`config.mk`:
```
export PLATFORM = ihp-sg13g2
export DESIGN_NAME = serial_bit_feeder
export DESIGN_NICKNAME = d
export VERILOG_FILES = /design/src/rtl/serial_bit_feeder.sv
export SDC_FILE = /design/constraint.sdc
export NUM_CORES = 1
export LEC_CHECK = 0
export ABC_AREA = 1
export CAP_MARGIN = 20
export CORE_AREA = 20 20 83 86
export CTS_CLUSTER_DIAMETER = 80
export CTS_CLUSTER_SIZE = 8
export DETAILED_ROUTE_END_ITERATION = 8
export DIE_AREA = 0 0 103 106
export DONT_BUFFER_PORTS = 1
export GPL_TIMING_DRIVEN = 0
export PLACE_DENSITY = 0.74
export SYNTH_ARGS = -nofsm -noshare
export SYNTH_HDL_FRONTEND = slang
export SYNTH_SLANG_ARGS = --single-unit
```
`constraint.sdc`:
```
create_clock -name clk -period 1.9 [get_ports clk]
set_input_delay 0.095 -clock clk [delete_from_list [all_inputs] [get_ports clk]]
set_output_delay 0.095 -clock clk [all_outputs]
set_load 0.1 [all_outputs]
```
`src/rtl/serial_bit_feeder.sv`:
```
// Parallel-to-serial feeder for the sequence detector: one frame bit per clock on a registered line.
// Optional even-parity trailer bit is built when SER_PARITY_EN is defined.
module serial_bit_feeder #(
    parameter int WIDTH     = 8,
    parameter bit MSB_FIRST = 1'b1,
    parameter int GAP       = 0
) (
    input  logic             clk,
    input  logic             rst_n,
    input  logic [WIDTH-1:0] in_data,
    input  logic             in_valid,
    output logic             in_ready,
    output logic             ser_out,
    output logic             ser_valid,
    output logic             word_done,
    output logic             busy
);

`ifdef SER_PARITY_EN
    localparam int FL = WIDTH + 1;
`else
    localparam int FL = WIDTH;
`endif
    localparam int CW = 6;
    localparam logic [CW-1:0] LAST_BIT = CW'(FL - 1);
    localparam logic [3:0]    GAP_LAST = 4'(GAP - 1);

    typedef enum logic [1:0] {S_IDLE, S_SHIFT, S_GAP} state_t;

    state_t           state_q, state_d;
    logic [CW-1:0]    cnt_q, cnt_d;
    logic [3:0]       gap_q, gap_d;
    logic [WIDTH-1:0] sreg_q, sreg_d;
    logic             ser_out_q, ser_out_d;
    logic             ser_valid_q, ser_valid_d;
    logic             word_done_q, word_done_d;
    logic             busy_q, busy_d;
    logic             in_ready_q, in_ready_d;
`ifdef SER_PARITY_EN
    logic             par_q, par_d;
`endif
    logic             accept;
    logic             last_bit;

    function automatic logic first_bit(input logic [WIDTH-1:0] x);
        return MSB_FIRST ? x[WIDTH-1] : x[0];
    endfunction

    function automatic logic [WIDTH-1:0] shift_once(input logic [WIDTH-1:0] x);
        return MSB_FIRST ? {x[WIDTH-2:0], 1'b0} : {1'b0, x[WIDTH-1:1]};
    endfunction

    assign accept   = in_valid && in_ready_q;
    assign last_bit = (state_q == S_SHIFT) && (cnt_q == LAST_BIT);

    always_comb begin
        state_d     = state_q;
        cnt_d       = cnt_q;
        gap_d       = gap_q;
        sreg_d      = sreg_q;
        ser_out_d   = 1'b0;
        ser_valid_d = 1'b0;
`ifdef SER_PARITY_EN
        par_d       = par_q;
`endif
        case (state_q)
            S_IDLE: begin
                if (accept) begin
                    state_d     = S_SHIFT;
                    cnt_d       = '0;
                    sreg_d      = shift_once(in_data);
                    ser_out_d   = first_bit(in_data);
                    ser_valid_d = 1'b1;
`ifdef SER_PARITY_EN
                    par_d       = ^in_data;
`endif
                end
            end
            S_SHIFT: begin
                if (!last_bit) begin
                    cnt_d       = cnt_q + 1'b1;
                    sreg_d      = shift_once(sreg_q);
                    ser_out_d   = first_bit(sreg_q);
                    ser_valid_d = 1'b1;
`ifdef SER_PARITY_EN
                    // The slot after the last data bit carries the parity bit.
                    if ((cnt_q + 1'b1) == CW'(WIDTH)) ser_out_d = par_q;
`endif
                end else if (GAP > 0) begin
                    state_d = S_GAP;
                    gap_d   = '0;
                end else if (accept) begin
                    cnt_d       = '0;
                    sreg_d      = shift_once(in_data);
                    ser_out_d   = first_bit(in_data);
                    ser_valid_d = 1'b1;
`ifdef SER_PARITY_EN
                    par_d       = ^in_data;
`endif
                end else begin
                    state_d = S_IDLE;
                end
            end
            S_GAP: begin
                if (gap_q == GAP_LAST) state_d = S_IDLE;
                else                   gap_d   = gap_q + 1'b1;
            end
            default: state_d = S_IDLE;
        endcase

        // Outputs are registered, so the ready/strobe values are derived from the next state.
        word_done_d = ser_valid_d && (cnt_d == LAST_BIT);
        busy_d      = (state_d != S_IDLE);
        in_ready_d  = (state_d == S_IDLE) ||
                      ((GAP == 0) && (state_d == S_SHIFT) && (cnt_d == LAST_BIT));
    end

    always_ff @(posedge clk or negedge rst_n) begin
        if (!rst_n) begin
            state_q     <= S_IDLE;
            cnt_q       <= '0;
            gap_q       <= '0;
            sreg_q      <= '0;
            ser_out_q   <= 1'b0;
            ser_valid_q <= 1'b0;
            word_done_q <= 1'b0;
            busy_q      <= 1'b0;
            in_ready_q  <= 1'b0;
`ifdef SER_PARITY_EN
            par_q       <= 1'b0;
`endif
        end else begin
            state_q     <= state_d;
            cnt_q       <= cnt_d;
            gap_q       <= gap_d;
            sreg_q      <= sreg_d;
            ser_out_q   <= ser_out_d;
            ser_valid_q <= ser_valid_d;
            word_done_q <= word_done_d;
            busy_q      <= busy_d;
            in_ready_q  <= in_ready_d;
`ifdef SER_PARITY_EN
            par_q       <= par_d;
`endif
        end
    end

    assign in_ready  = in_ready_q;
    assign ser_out   = ser_out_q;
    assign ser_valid = ser_valid_q;
    assign word_done = word_done_q;
    assign busy      = busy_q;

endmodule

```
`ihp-sg13g2_excerpts/config.mk`:
```
# Some lines of ihp-sg13g2/config.mk
# The design's config.mk overrides what is set with ?=.
export DONT_USE_CELLS += \
sg13g2_lgcp_1 \
sg13g2_sighold \
sg13g2_slgcp_1 \
sg13g2_dfrbp_2
export IO_PLACER_V ?= Metal2
export IO_PLACER_H ?= Metal3
export MIN_ROUTING_LAYER    ?= Metal2
export MAX_ROUTING_LAYER    ?= Metal5
```
`ihp-sg13g2_excerpts/tech.lef`:
```
# Some lines of ihp-sg13g2/lef/sg13g2_tech.lef
LAYER Metal1
  TYPE ROUTING ;
  DIRECTION HORIZONTAL ;
  PITCH 0.42 ;
  WIDTH 0.16 ;
END Metal1
LAYER Metal2
  TYPE ROUTING ;
  DIRECTION VERTICAL ;
  PITCH 0.48 ;
  WIDTH 0.20 ;
END Metal2
LAYER Metal3
  TYPE ROUTING ;
  DIRECTION HORIZONTAL ;
  PITCH 0.42 ;
  WIDTH 0.20 ;
END Metal3
LAYER Metal4
  TYPE ROUTING ;
  DIRECTION VERTICAL ;
  PITCH 0.48 ;
  WIDTH 0.20 ;
END Metal4
LAYER Metal5
  TYPE ROUTING ;
  DIRECTION HORIZONTAL ;
  PITCH 0.42 ;
  WIDTH 0.20 ;
END Metal5
# Some lines of ihp-sg13g2/lef/sg13g2_stdcell.lef
SITE CoreSite
  CLASS CORE ;
  SIZE 0.48 BY 3.78 ;
END CoreSite
```
`ihp-sg13g2_excerpts/setRC.tcl`:
```
# Some lines of ihp-sg13g2/setRC.tcl
# Resistance in kohm and capacitance in pF, per um of wire. Final timing uses extracted values instead.
set_layer_rc -layer Metal2 -resistance 2.53519E-03 -capacitance 1.69121E-04
set_layer_rc -layer Metal3 -resistance 1.54329E-03 -capacitance 1.82832E-04
set_layer_rc -layer Metal4 -resistance 6.31424E-04 -capacitance 1.66454E-04
set_layer_rc -layer Metal5 -resistance 6.84051E-04 -capacitance 8.57431E-05
set_wire_rc -signal -resistance 2.07259E-03 -capacitance 1.73072E-04
set_wire_rc -clock -resistance 2.48603E-03 -capacitance 1.44812E-04
```
`ihp-sg13g2_excerpts/cells.lib`:
```
/* Parts of the Liberty data used for synthesis and timing (excerpt, values as in the source). It
   holds, for a selection of cell families, the type with the most total area after synthesis of the
   first run. It also covers part of the worst setup path after layout of the first run. Some of
   that path's arcs have their delay table, in full. Further tables are examples, with their first
   few index points only. Everything else is left out. */
/* ihp-sg13g2/lib/sg13g2_stdcell_typ_1p20V_25C.lib */
library (sg13g2_stdcell_typ_1p20V_25C) {
  delay_model : table_lookup;
  capacitive_load_unit (1,pf);
  leakage_power_unit : "1pW";
  time_unit : "1ns";
  voltage_unit : "1V";
  input_threshold_pct_fall : 50;
  input_threshold_pct_rise : 50;
  nom_temperature : 25;
  nom_voltage : 1.2;
  output_threshold_pct_fall : 50;
  output_threshold_pct_rise : 50;
  slew_lower_threshold_pct_fall : 20;
  slew_lower_threshold_pct_rise : 20;
  slew_upper_threshold_pct_fall : 80;
  slew_upper_threshold_pct_rise : 80;
  operating_conditions (sg13g2_stdcell_typ_1p20V_25C) {
    process : 1;
    temperature : 25;
    voltage : 1.2;
  }
  lu_table_template (TIMING_DELAY_7x7ds1) {
    variable_1 : input_net_transition;
    variable_2 : total_output_net_capacitance;
  }
  power_lut_template (passive_POWER_7x1ds1) {
    variable_1 : input_transition_time;
  }
  cell (sg13g2_buf_1) {
    area : 7.2576;
    pin (X) {
      direction : "output";
      function : "A";
      timing () {
        related_pin : "A";
        timing_sense : positive_unate;
        timing_type : combinational;
        cell_rise (TIMING_DELAY_7x7ds1) {
          index_1 ("0.0186, 0.0966, 0.174, 0.3294, 0.6408, 1.263, 2.5074");
          index_2 ("0.001, 0.0234, 0.039, 0.0648, 0.108, 0.18, 0.3");
          values ( \
            "0.0497009, 0.115315, 0.158891, 0.230819, 0.350969, 0.551218, 0.884669", \
            "0.0829743, 0.149228, 0.192875, 0.26469, 0.385024, 0.585176, 0.91895", \
            "0.103788, 0.170779, 0.214343, 0.286279, 0.406452, 0.606907, 0.940268", \
            "0.132908, 0.202704, 0.246186, 0.317797, 0.437829, 0.63809, 0.971759", \
            "0.172056, 0.249008, 0.292117, 0.363637, 0.483223, 0.683356, 1.01661", \
            "0.224761, 0.315172, 0.358203, 0.429152, 0.5489, 0.747993, 1.08054", \
            "0.295565, 0.406667, 0.45348, 0.525325, 0.64542, 0.845755, 1.1786" \
          );
        }
      }
    }
    pin (A) {
      direction : "input";
      capacitance : 0.00226339;
    }
  }
  cell (sg13g2_dfrbpq_1) {
    area : 48.9888;
    cell_leakage_power : 510.516;
    pin (Q) {
      direction : "output";
      function : "IQ";
    }
    pin (CLK) {
      direction : "input";
      capacitance : 0.00276968;
      internal_power () {
        rise_power (passive_POWER_7x1ds1) {
          index_1 ("0.0186, 0.0966, 0.174");
          values ( \
            "0.0110468, 0.0106605, 0.0106869" \
          );
        }
      }
    }
    pin (D) {
      direction : "input";
      capacitance : 0.00141962;
    }
    pin (RESET_B) {
      direction : "input";
      capacitance : 0.00508666;
    }
    ff (IQ,IQN) {
      clear : "RESET_B'";
      clocked_on : "CLK";
      next_state : "D";
    }
  }
  cell (sg13g2_inv_1) {
    area : 5.4432;
    cell_leakage_power : 63.0032;
    pin (Y) {
      direction : "output";
      function : "!(A)";
    }
    pin (A) {
      direction : "input";
      capacitance : 0.00286745;
    }
  }
  cell (sg13g2_nand2_1) {
    area : 7.2576;
    pin (Y) {
      direction : "output";
      function : "!(A*B)";
      timing () {
        related_pin : "B";
        timing_sense : negative_unate;
        timing_type : combinational;
        cell_fall (TIMING_DELAY_7x7ds1) {
          index_1 ("0.0186, 0.0966, 0.174, 0.3294, 0.6408, 1.263, 2.5074");
          index_2 ("0.001, 0.0234, 0.039, 0.0648, 0.108, 0.18, 0.3");
          values ( \
            "0.0350609, 0.128175, 0.191859, 0.297118, 0.473446, 0.766725, 1.25585", \
            "0.0596944, 0.16506, 0.229528, 0.335047, 0.5114, 0.805367, 1.2942", \
            "0.0739712, 0.196359, 0.264002, 0.370969, 0.547623, 0.84148, 1.33094", \
            "0.0923331, 0.247586, 0.323694, 0.43819, 0.618674, 0.913244, 1.40263", \
            "0.116725, 0.327295, 0.421046, 0.55329, 0.750662, 1.05624, 1.54838", \
            "0.151386, 0.445147, 0.56843, 0.735453, 0.970356, 1.31214, 1.83084", \
            "0.202186, 0.606791, 0.781096, 1.00635, 1.30755, 1.72415, 2.31785" \
          );
        }
      }
    }
    pin (A) {
      direction : "input";
      capacitance : 0.00288593;
    }
    pin (B) {
      direction : "input";
      capacitance : 0.00297812;
    }
  }
  cell (sg13g2_nand3_1) {
    area : 9.072;
    cell_leakage_power : 87.1848;
    pin (Y) {
      direction : "output";
      function : "!(A*B*C)";
    }
    pin (A) {
      direction : "input";
      capacitance : 0.00287977;
    }
    pin (B) {
      direction : "input";
      capacitance : 0.00300949;
    }
    pin (C) {
      direction : "input";
      capacitance : 0.00297917;
    }
  }
  cell (sg13g2_nor2_1) {
    area : 7.2576;
    cell_leakage_power : 82.9235;
    pin (Y) {
      direction : "output";
      function : "!(A+B)";
    }
    pin (A) {
      direction : "input";
      capacitance : 0.00304068;
    }
    pin (B) {
      direction : "input";
      capacitance : 0.00291906;
    }
  }
  cell (sg13g2_o21ai_1) {
    area : 9.072;
    cell_leakage_power : 126.64;
    pin (Y) {
      direction : "output";
      function : "!((A1+A2)*B1)";
    }
    pin (A1) {
      direction : "input";
      capacitance : 0.00337155;
    }
    pin (A2) {
      direction : "input";
      capacitance : 0.0033406;
    }
    pin (B1) {
      direction : "input";
      capacitance : 0.00320963;
    }
  }
}
```
# Word-level counts from Yosys, hierarchy flattened

Cells that the tools add are included.

Bits in latches: 0
Input bits: 11
Memories: 0
Flip-flop bits (word level): 25
Output and inout bits: 5
Memory bits (writable): 0
ROM bits: 0
Logic and storage cells: 45

Equal/unequal tests: 6
Reductions and logical operators: 10
Multiply operators: 0
Shift-type cells: 0
Bitwise logic cells: 1
Add/subtract/negate cells: 2
$lt $le $gt $ge: 0
Muxes and demuxes: 17
Div/mod/pow operators: 0

Operators by type and width:

| cell                                                             | number |
|---|---|
| 8-bit two-way mux                                                | 2 |
| 8-bit case mux with 2 select lines                               | 1 |
| 6-bit by 3-bit == test with 1-bit output (second input constant) | 2 |
| 6-bit two-way mux                                                | 2 |
| 6-bit case mux with 2 select lines                               | 1 |
| 2-bit two-way mux                                                | 4 |
| 6-bit by 1-bit adder with 6-bit output (second input constant)   | 1 |
| 2-bit case mux with 3 select lines                               | 1 |
| 4-bit by 1-bit adder with 4-bit output (second input constant)   | 1 |
| 2-bit by 1-bit == test with 1-bit output (second input constant) | 2 |
| 4-bit == test (second input constant)                            | 1 |
| 1-bit logical AND                                                | 4 |
| 2-bit zero test                                                  | 2 |
| 1-bit two-way mux                                                | 4 |
| 1-bit case mux with 2 select lines                               | 2 |
| 2-bit nonzero test                                               | 2 |
| 2-bit == test (second input constant)                            | 1 |
| 2-bit AND reduction                                              | 1 |
| 1-bit logical OR                                                 | 1 |
| 1-bit inverter                                                   | 1 |

# Longest topological paths before layout

Gate-level depths: netlist of the first run.

Depth in word-level cells: 7
Depth in mapped cells: 10
Depth with buffers taken out: 10

# Least setup slack after synthesis of the first run

Ideal clock, no wire load.

Path kind: flip-flop to flip-flop
From: register ser_valid (netlist name)
To: register in_ready_q, in the netlist in_ready
Library setup time: 118 ps
Arrival time: 1179 ps
Clock period less this slack: 1298 ps
Setup slack: 602 ps
Path buffers: 0
Stages on the path, launching flop included: 9
Data required time: 1782 ps
Cell sequence: dfrbpq_1 > nand2_2 > nor2_1 > nand3_1 > nand3_1 > nand2_1 > nor2_1 > nand2_1 > nand2_1

RTL lines:

| element              | RTL line | RTL |
|---|---|---|
| end signal, assigned | 141      | `in_ready_q <= in_ready_d;` |
| end, declared        | 38       | `logic in_ready_q, in_ready_d;` |

# The excerpt's cells in the synthesized netlist of the first run

Instances and area:

| library cell     | number | area (µm²) |
|---|---|---|
| dfrbpq_1         | 24     | 1175.7 |
| nand3_1          | 25     | 226.8 |
| nand2_1          | 23     | 166.9 |
| o21ai_1          | 15     | 136.1 |
| inv_1            | 22     | 119.8 |
| nor2_1           | 12     | 87.1 |
| other types (14) | 25     | 279.4 |
| total            | 146    | 2191.8 |

# Worst setup path after layout of the first run, arc by arc

With extracted wires. A load is pins plus wire; the timer also models wire resistance, so a delay can differ from the table's value at that load.

Path kind: flip-flop to flip-flop
Launch clock arrival: 0.1981 ns

Arc by arc:

| library cell | arc    | edge in and out | wire delay to the input (ns) | input slew (ns) | fanout | output load (pF) | arc delay (ns) | arrival at the output (ns) |
|---|---|---|---|---|---|---|---|---|
| dfrbpq_1     | CLK->Q | rise->rise      | 0.0000                       | 0.0648          | 5      | 0.1236           | 0.5195         | 0.7176 |
| nand2_2      | B->Y   | rise->fall      | 0.0018                       | 0.5013          | 8      | 0.0420           | 0.2766         | 0.9960 |
| inv_4        | A->Y   | fall->rise      | 0.0009                       | 0.2166          | 4      | 0.0207           | 0.0686         | 1.0655 |
| nand2_2      | B->Y   | rise->fall      | 0.0001                       | 0.0568          | 8      | 0.0456           | 0.1481         | 1.2137 |
| nand2_2      | A->Y   | fall->rise      | 0.0003                       | 0.1455          | 8      | 0.0380           | 0.1298         | 1.3438 |
| buf_4        | A->X   | rise->rise      | 0.0003                       | 0.1118          | 3      | 0.0114           | 0.1270         | 1.4711 |
| buf_1        | A->X   | rise->rise      | 0.0001                       | 0.0325          | 8      | 0.0406           | 0.1689         | 1.6401 |
| nand2_1      | B->Y   | rise->fall      | 0.0007                       | 0.1703          | 1      | 0.0040           | 0.0897         | 1.7306 |
| o21ai_1      | B1->Y  | fall->rise      | 0.0000                       | 0.0519          | 1      | 0.0036           | 0.0461         | 1.7767 |

Arrival time: 1.7768 ns
Data required time: 1.9764 ns
Setup slack: 0.1997 ns

==> flow_metrics.env, run 1 <==
export IMPL_reg2reg_slack_ns=0.20
export IMPL_crit_start="ser_valid$_DFF_PN0_"
export IMPL_root_buffer="buf_2"
export IMPL_numCtsBuffers=5
export IMPL_worstPathArrival_ns=1.78
export IMPL_cp_required_ns=1.98
export IMPL_design_area_um2=2320
export IMPL_finalPower_w=0.00171
export IMPL_tns_ns=0
export IMPL_layout_common_cells="nand3_1 (25), dfrbpq_1 (24), nand2_1 (23), inv_1 (22), o21ai_1 (15)"
export IMPL_crit_end="sreg_q[4]$_DFFE_PN0P_"
export IMPL_core_um2=3770
export IMPL_p_leak_nw=100
export IMPL_pwr_share_seq_pct=63.1
export IMPL_timing_hold_ws_ns=0.0171
export IMPL_routabilityCongestion=0.483
export IMPL_post_route_period_util_pct=89.5
export IMPL_drt_iter0_drc=68
export IMPL_postRouteAntennaNets=0
export IMPL_cp_max_fo=8
export IMPL_ir_drop_uv=6520
export IMPL_p_clk_share_pct=9.1
export IMPL_grt_ovfl_total=0
export IMPL_syn_inst=146
export IMPL_taps=0
export IMPL_hpwl_um=2630
export IMPL_startpoint_type="flip-flop"
export IMPL_syn_num_nets=157
export IMPL_grt_max_degree=13
export IMPL_power_density_nw_per_um2=740
export IMPL_die_area_um2=10900
export IMPL_rsz0062_at_grt="no"
export IMPL_finalSetupViolations=0
export IMPL_p_int_w=0.00111
export IMPL_drv_cap=0
export IMPL_fin_skew_ns=0.00800
export IMPL_min_path_cells=2
export IMPL_end_kind="flip-flop"
export IMPL_yosysSeqAreaShare_pct=53.6
export IMPL_yosys_warnings=1
export IMPL_clock_fmax_mhz=588
export IMPL_min_path_type="in -> reg"
export IMPL_netlist_area_um2=2190
export IMPL_synth_seq_cells=24
export IMPL_clk_pin_slew_ns=0.07
export IMPL_path_class="reg -> reg"
export IMPL_combPwrFrac_pct=27.8
export IMPL_fp_row_count=16
export IMPL_vias_per_cell=6.17
export IMPL_reg2reg_from="ser_valid$_DFF_PN0_"
export IMPL_relSlewSlack_pct=80.0
export IMPL_wirelength_um=3610
export IMPL_fin_nets=171
export IMPL_antenna_found_initial=0
export IMPL_vias=975
export IMPL_final_common_cell="nand3_1"
export IMPL_grt_pass1_wl_um=5990
export IMPL_ios=16
export IMPL_htree_num_levels=2
export IMPL_slew_viol_final=0
export IMPL_period_needed_ns=1.70
export IMPL_p_sw_w=0.000600
export IMPL_post_place_ws_ns=0.242
export IMPL_regToRegEndpoint="sreg_q[4]$_DFFE_PN0P_"
export IMPL_cts_setup_buffers=0
export IMPL_insertion_delay_ns=0.20
export IMPL_grt_pass1_vias=1017
export IMPL_cts_tree="built"
export IMPL_worst_slack_ns=0.200
export IMPL_finalHoldViolations=0
export IMPL_die_w_um=103
export IMPL_cts_sinks=24
export IMPL_drive_gt1_share_pct=10.8
export IMPL_drt_first_pass_iters=4
export IMPL_grt_usage_pct=5.08
export IMPL_port_buffers=0
export IMPL_clock_path_buffers=2
export IMPL_reg2regPathDepth=8
export IMPL_swShare_pct=35.0
export IMPL_synth_avg_cell_area_um2=15.0
export IMPL_tightest_slew_ns=0.501
export IMPL_fp_dieH_um=106
export IMPL_wl_per_cell_um=22.9
export IMPL_synth_cell_type_count=20
export IMPL_drc=0
export IMPL_start_util_pct=58.1
export IMPL_fanout_violations=0
export IMPL_diodes=0
export IMPL_post_cts_resized=0
export IMPL_syn_to_final_growth_pct=5.63
export IMPL_dpl_instance_area_um2=2210
export IMPL_outcome="completed"
-- cells in the mapped netlist, drive strengths merged --
master / count / share of area, %
nand2b: 4 / 1.7
buf: 3 / 2.2
and2: 1 / 0.41
inv: 24 / 6.5
xor2: 1 / 0.66
nor2: 13 / 4.5
xnor2: 1 / 0.66
nand3: 25 / 10
a22oi: 1 / 0.49
a21o: 1 / 0.58
a21oi: 2 / 0.83
nor3: 2 / 0.83
dfrbpq: 24 / 54
o21ai: 15 / 6.2
nand2: 29 / 11
-- registers in the layout, indices dropped and copies added, names as in the netlist --
register   flops
busy           1
in_ready       1
sreg_q         8
cnt_q          6
word_done      1
ser_valid      1
ser_out        1
state_q        1
gap_q          4
-- routing by layer --
layer / routed length, um / part of all wire (%) / track usage, % / vias up
Metal5: 0 / 0 / 0 / -
Metal4: 142 / 3.9 / 0 / 0
Metal3: 1610 / 44 / 7.64 / 33
Metal2: 1860 / 52 / 13.6 / 433
Metal1: - / - / - / 509
-- worst max-delay path, stage by stage, from the launching register on --
cell,delay (ns)
dfrbpq_1,0.52
nand2_2,0.28
inv_4,0.07
nand2_2,0.15
nand2_2,0.13
buf_4,0.13
buf_1,0.17
nand2_1,0.09
o21ai_1,0.05
-- logic make-up (layout without fill, tap and decap cells) --
kind of cell / after synthesis / count (layout) / synth area share (%)
compound gates: 19 / 19 / 8.11
xor+xnor: 2 / 2 / 1.32
buf+inv: 27 / 39 / 8.61
flops: 24 / 24 / 53.6
simple gates: 74 / 74 / 28.3
-- timing repair --
action,4_1_cts,5_1_grt
endpoints found under the setup margin,0,0
hold endpoints to repair,12,0
hold buffers,3,0
-- final cells by class --
| class | count | area [um2] |
|---|---|---|
| buffer | 3 | 47.2 |
| clock buffer | 5 | 45.4 |
| fill | 204 | 1460 |
| inverter | 24 | 142 |
| multi-input combinational | 95 | 827 |
| sequential | 24 | 1180 |
| timing repair buffer | 7 | 78.0 |
-- how the worst min path moves through the flow --
| stage | startpoint | to | slack (ns) |
|---|---|---|---|
| after floorplan | rst_n | busy$_DFF_PN0_ | 0.19 |
| after CTS | in_data[7] | ser_out$_DFF_PN0_ | 0.01 |
| after global routing | in_data[7] | ser_out$_DFF_PN0_ | 0.02 |
| final | in_data[7] | ser_out$_DFF_PN0_ | 0.02 |
| after detailed placement | rst_n | sreg_q[4]$_DFFE_PN0P_ | 0.20 |
| after global placement | rst_n | sreg_q[3]$_DFFE_PN0P_ | 0.20 |
-- power groups by stage --
| stage | sequential, W | clock (W) | combinational (W) |
|---|---|---|---|
| floorplan | 0.00108 | 0 | 0.000363 |
| global placement | 0.00109 | 0 | 0.000433 |
| detailed placement | 0.00110 | 0 | 0.000459 |
| CTS | 0.00108 | 0.000156 | 0.000473 |
| global route | 0.00109 | 0.000176 | 0.000543 |
| finish | 0.00108 | 0.000155 | 0.000476 |
-- metrics by stage --
step	util, %	cells
detailed placement	58.5	148
CTS	61.0	156
global route	61.3	158
floorplan	-	146
finish	61.3	158
global placement	58.1	146
(Power assumes the default switching activity.)
==> run 2: changes to the inputs <==
ABC_AREA = 0   (was 1)
PLACE_DENSITY = 0.73   (was 0.74)
==> flow_metrics.env, run 2 <==
export IMPL_grt_max_degree=16
export IMPL_path_class="reg -> reg"
export IMPL_numCtsBuffers=5
export IMPL_clock_path_buffers=2
export IMPL_p_leak_nw=107
export IMPL_drive_gt1_share_pct=11.2
export IMPL_worst_slack_ns=0.167
export IMPL_fanout_violations=1
export IMPL_largest_register_ffs=8
export IMPL_yosys_warnings=1
export IMPL_final_cells=125
export IMPL_cts_tree="built"
export IMPL_post_cts_resized=0
export IMPL_insertion_delay_ns=0.20
export IMPL_antenna_found_initial=0
export IMPL_drc=0
export IMPL_fin_skew_ns=0.00410
export IMPL_final_common_cell="dfrbpq_1"
export IMPL_yosysTopAreaCellShare_pct=54.9
export IMPL_cp_required_ns=1.99
export IMPL_tightest_slew_ns=0.453
export IMPL_fillCellCount=183
export IMPL_cp_cell_sequence="buf_4 -> buf_1 -> o21ai_1 -> a21oi_2 -> buf_8 -> buf_1 -> mux2_1"
export IMPL_routabilityCongestion=0.484
export IMPL_start_util_pct=56.7
export IMPL_slew_viol_final=0
export IMPL_synth_avg_cell_area_um2=19.1
export IMPL_outcome="complete, but fails checks"
export IMPL_syn_inst=112
export IMPL_post_place_ws_ns=0.182
export IMPL_vias_per_cell=6.61
export IMPL_power_density_nw_per_um2=710
export IMPL_yosysTopAreaCell="dfrbpq_1"
export IMPL_ios=16
export IMPL_cp_max_fo=8
export IMPL_synth_seq_cells=24
export IMPL_period_needed_ns=1.73
export IMPL_place_inst=114
export IMPL_startpoint_type="flip-flop"
export IMPL_violations="fanout limit"
export IMPL_fp_row_count=16
export IMPL_fin_nets=138
export IMPL_postRouteAntennaNets=0
export IMPL_slowest_stage="dfrbpq_1"
export IMPL_ir_drop_uv=5300
export IMPL_finalHoldViolations=0
export IMPL_tns_ns=0
export IMPL_fp_dieH_um=106
export IMPL_reg_top3="sreg_q (8), cnt_q (6), gap_q (4)"
export IMPL_port_buffers=0
export IMPL_root_buffer="buf_2"
export IMPL_post_route_period_util_pct=91.2
export IMPL_worstPathArrival_ns=1.82
export IMPL_rsz0062_at_grt="no"
export IMPL_layout_common_cells="dfrbpq_1 (24), mux2_1 (12), nor2_1 (10), and2_1 (9)"
export IMPL_hpwl_um=2230
export IMPL_yosysMostFrequentCell="dfrbpq_1"
export IMPL_drt_first_pass_iters=4
export IMPL_htree_num_levels=2
export IMPL_cts_sinks=24
export IMPL_core_um2=3770
export IMPL_netlist_area_um2=2140
export IMPL_clk_pin_slew_ns=0.07
export IMPL_taps=0
export IMPL_wl_per_cell_um=25.2
export IMPL_synth_cell_type_count=29
export IMPL_drv_cap=0
export IMPL_grt_pass1_vias=824
export IMPL_worst_path_largest_cell_delay_ns=0.48
export IMPL_min_path_type="in -> reg"
export IMPL_yosys_most_used_dff="dfrbpq_1"
export IMPL_synth_common_cells="dfrbpq_1 (24), mux2_1 (12), nor2_1 (10)"
export IMPL_wirelength_um=3150
export IMPL_diodes=0
export IMPL_vias=826
export IMPL_relSlewSlack_pct=81.9
export IMPL_grt_usage_pct=4.33
export IMPL_clock_fmax_mhz=577
export IMPL_die_area_um2=10900
export IMPL_grt_ovfl_total=0
export IMPL_finalSetupViolations=0
export IMPL_syn_to_final_growth_pct=6.95
export IMPL_path_buf_inv=4
export IMPL_path_delay_family="buffers and inverters"
export IMPL_synth_area_leaders="dfrbpq_1 (55%), mux2_1 (10%), and2_1 (3.8%)"
export IMPL_yosysSeqAreaShare_pct=54.9
export IMPL_drt_iter0_drc=94
export IMPL_grt_pass1_wl_um=5100
export IMPL_die_w_um=103
export IMPL_end_kind="flip-flop"
export IMPL_worst_path_most_repeated_cell="buf_1"
export IMPL_cts_setup_buffers=0
export IMPL_cts_hold_buf=3
export IMPL_syn_num_nets=123
export IMPL_largest_register="sreg_q"
[run 2: path summary, 6_finish.rpt]
check / startpoint / to / slack (ns) / cells after the start
worst max-delay path: ser_valid$_DFF_PN0_ / sreg_q[3]$_DFFE_PN0P_ / 0.17 / 7
worst min-delay path: in_valid / cnt_q[4]$_DFF_PN0_ / 0.17 / 3
worst max register to register: ser_valid$_DFF_PN0_ / sreg_q[3]$_DFFE_PN0P_ / 0.17 / 7
worst min register to register: sreg_q[0]$_DFFE_PN0P_ / sreg_q[0]$_DFFE_PN0P_ / 0.29 / 1
max in group asynchronous: rst_n / sreg_q[7]$_DFFE_PN0P_ / 1.19 / 1
min in group asynchronous: rst_n / ser_valid$_DFF_PN0_ / 0.37 / 1
[run 2: cells by family (layout without fill, tap and decap cells)]
| logic type | count (synthesis) | count (layout) | share of synthesized area, % |
|---|---|---|---|
| AOI/OAI and AO/OA | 17 | 17 | 7.71 |
| xor gates and xnor gates | 1 | 1 | 0.678 |
| buffers and inverters | 8 | 21 | 3.56 |
| DFF | 24 | 24 | 54.9 |
| muxes | 14 | 14 | 12.0 |
| and+or+nand+nor | 48 | 48 | 21.1 |
[run 2: cell type report]
| type | count | area [um2] | area share [%] |
|---|---|---|---|
| inverter | 4 | 21.8 | 0.951 |
| clock buffer | 5 | 45.4 | 1.98 |
| buffer | 4 | 54.4 | 2.38 |
| multi-input combinational | 80 | 889 | 38.8 |
| sequential | 24 | 1180 | 51.3 |
| timing repair buffer | 8 | 103 | 4.52 |
[run 2: through the flow]
stage / power [W] / hold slack (ns) / utilization, % / instance area, um2
2_1_floorplan: 0.00140 / 0.192 / - / 2140
3_3_place_gp: 0.00146 / 0.203 / 56.7 / 2140
3_5_place_dp: 0.00148 / 0.203 / 57.1 / 2160
4_1_cts: 0.00163 / 0.00164 / 59.6 / 2250
5_1_grt: 0.00170 / 0.174 / 60.7 / 2290
6_report: 0.00163 / 0.168 / 60.7 / 2290
[run 2: per-layer routing]
layer	vias to the layer above	track usage (%)	wire, um
Metal5	-	0	0
Metal4	0	0	55
Metal3	19	6.71	1410
Metal2	371	11.3	1690
Metal1	436	-	-
[run 2: worst min-delay path, cell delays in order]
cell and delay, ns:
nand2_1 0.08, nor3_1 0.07, nor2_1 0.06
[run 2: report_power, final]
part / total [W] / internal, W / switching [W]
combinational: 0.000420 / 0.000246 / 0.000173
sequential: 0.00106 / 0.000860 / 0.000195
clock: 0.000151 / 0.0000527 / 0.0000978
total: 0.00163 / 0.00116 / 0.000466
==> run 3: changes to the inputs <==
CORE_AREA = default   (was 20 20 83 86)
CORE_ASPECT_RATIO = 2   (was default)
CORE_MARGIN = 20   (was default)
CORE_UTILIZATION = 25   (was default)
DIE_AREA = default   (was 0 0 103 106)
PLACE_DENSITY = 0.38   (was 0.73)
==> flow_metrics.env, run 3 (synthesis gave the netlist of run 2 again) <==
export IMPL_outcome="complete, but fails checks"
export IMPL_violations="fanout limit"
export IMPL_post_route_period_util_pct=87.4
export IMPL_die_area_um2=18000
export IMPL_postRouteAntennaNets=0
export IMPL_clock_path_buffers=2
export IMPL_slew_viol_final=0
export IMPL_period_needed_ns=1.66
export IMPL_syn_to_final_growth_pct=6.44
export IMPL_cts_tree="built"
export IMPL_cp_required_ns=1.98
export IMPL_root_buffer="buf_4"
export IMPL_start_util_pct=26.5
export IMPL_cts_setup_buffers=0
export IMPL_cts_sinks=24
export IMPL_grt_pass1_vias=871
export IMPL_hpwl_um=2830
export IMPL_startpoint_type="flip-flop"
export IMPL_regArea_um2=1180
export IMPL_ios=16
export IMPL_fp_row_count=33
export IMPL_cp_max_fo=8
export IMPL_antenna_found_initial=0
export IMPL_reg2regPathDepth=7
export IMPL_power_density_nw_per_um2=753
export IMPL_worst_slack_ns=0.239
export IMPL_taps=0
export IMPL_port_buffers=0
export IMPL_vias_per_cell=6.92
export IMPL_reg2reg_slack_ns=0.24
export IMPL_reg_top3="sreg_q (8), cnt_q (6), gap_q (4)"
export IMPL_drc=0
export IMPL_insertion_delay_ns=0.20
export IMPL_crit_start="ser_valid$_DFF_PN0_"
export IMPL_drive_gt1_share_pct=12.3
export IMPL_p_leak_nw=371
export IMPL_largest_register_ffs=8
export IMPL_diodes=0
export IMPL_largest_register="sreg_q"
export IMPL_finalSetupViolations=0
export IMPL_timing_hold_ws_ns=0.0346
export IMPL_wirelength_um=4020
export IMPL_min_path_type="in -> reg"
export IMPL_clock_fmax_mhz=602
export IMPL_design_area_um2=2280
export IMPL_grt_ovfl_total=0
export IMPL_crit_end="sreg_q[3]$_DFFE_PN0P_"
export IMPL_multi_input_area_um2=889
export IMPL_fin_nets=135
export IMPL_die_w_um=105
export IMPL_tightest_slew_ns=0.448
export IMPL_path_class="reg -> reg"
export IMPL_end_kind="flip-flop"
export IMPL_wl_per_cell_um=32.9
export IMPL_grt_pass1_wl_um=5920
export IMPL_core_um2=8080
export IMPL_htree_num_levels=2
export IMPL_rsz0062_at_grt="no"
export IMPL_numCtsBuffers=5
export IMPL_drv_cap=0
export IMPL_grt_max_degree=25
export IMPL_ir_drop_uv=2550
export IMPL_clk_pin_slew_ns=0.05
export IMPL_post_place_ws_ns=0.0358
export IMPL_final_core_util_pct=28.2
export IMPL_drt_first_pass_iters=4
export IMPL_final_common_cell="dfrbpq_1"
export IMPL_layout_common_cells="dfrbpq_1 (23), mux2_1 (12), nor2_1 (10), and2_1 (9)"
export IMPL_relSlewSlack_pct=82.1
export IMPL_reg2reg_from="ser_valid$_DFF_PN0_"
export IMPL_fillCellCount=548
export IMPL_fanout_violations=1
export IMPL_dpl_instance_area_um2=2160
export IMPL_routabilityCongestion=0.459
export IMPL_vias=844
export IMPL_regToRegEndpoint="sreg_q[3]$_DFFE_PN0P_"
export IMPL_fp_dieH_um=171
export IMPL_drt_iter0_drc=72
export IMPL_grt_usage_pct=3.23
export IMPL_fin_skew_ns=0.00670
export IMPL_worstPathArrival_ns=1.74
export IMPL_tns_ns=0
export IMPL_finalHoldViolations=0
run 3: cell types whose count changed in the layout (fill, tap and decap cells not counted):
| cell | before | now |
|---|---|---|
| dfrbpq_1 | 24 | 23 |
| buf_1 | 4 | 3 |
| dfrbpq_2 | 0 | 1 |
| buf_4 | 1 | 6 |
| buf_2 | 6 | 1 |
| dlygate4sd3_1 | 5 | 3 |
run 3: repair_timing:
| item | in CTS | in global routing |
|---|---|---|
| gates resized for setup | 0 | 1 |
| setup endpoints to repair | 0 | 5 |
| hold buffers | 0 | 3 |
| endpoints found under the hold margin | 0 | 12 |
run 3: area by class of cell:
| cell class | count | share of cell area [%] |
|---|---|---|
| inverter | 4 | 0.955 |
| buffer | 4 | 2.39 |
| clock buffer | 5 | 3.18 |
| multi-input combinational | 80 | 39.0 |
| timing repair buffer | 5 | 2.79 |
| sequential | 24 | 51.7 |
run 3: how the worst min path moves through the flow:
| stage | from | cells past startpoint | endpoint | slack, ns |
|---|---|---|---|---|
| after floorplan | rst_n | 0 | busy$_DFF_PN0_ | 0.19 |
| after global placement | rst_n | 0 | busy$_DFF_PN0_ | 0.21 |
| after detailed placement | rst_n | 0 | sreg_q[0]$_DFFE_PN0P_ | 0.21 |
| after CTS | rst_n | 0 | cnt_q[4]$_DFF_PN0_ | 0.002 |
| after global routing | in_data[7] | 2 | ser_out$_DFF_PN0_ | 0.04 |
| final | in_data[7] | 2 | ser_out$_DFF_PN0_ | 0.03 |
run 3: report_power, final:
part	internal (W)	switching [W]
sequential	0.000866	0.000196
clock	0.0000974	0.000118
combinational	0.000243	0.000196
run 3: per-layer routing:
layer | GRT usage [%] | wire (um)
Metal5 | 0 | 0
Metal4 | 0 | 10
Metal3 | 4.55 | 1600
Metal2 | 8.92 | 2410
run 3: stage by stage:
stage | cells | power, W
2_1_floorplan | 112 | 0.00140
3_3_place_gp | 112 | 0.00149
3_5_place_dp | 114 | 0.00151
4_1_cts | 119 | 0.00172
5_1_grt | 122 | 0.00179
6_report | 122 | 0.00172
run 3: worst max-delay path: stages, from the launching register on:
cell and delay (ns):
dfrbpq_2 0.34, buf_4 0.16, buf_1 0.18, o21ai_1 0.17, a21oi_2 0.16, buf_8 0.11, buf_1 0.20, mux2_1 0.21
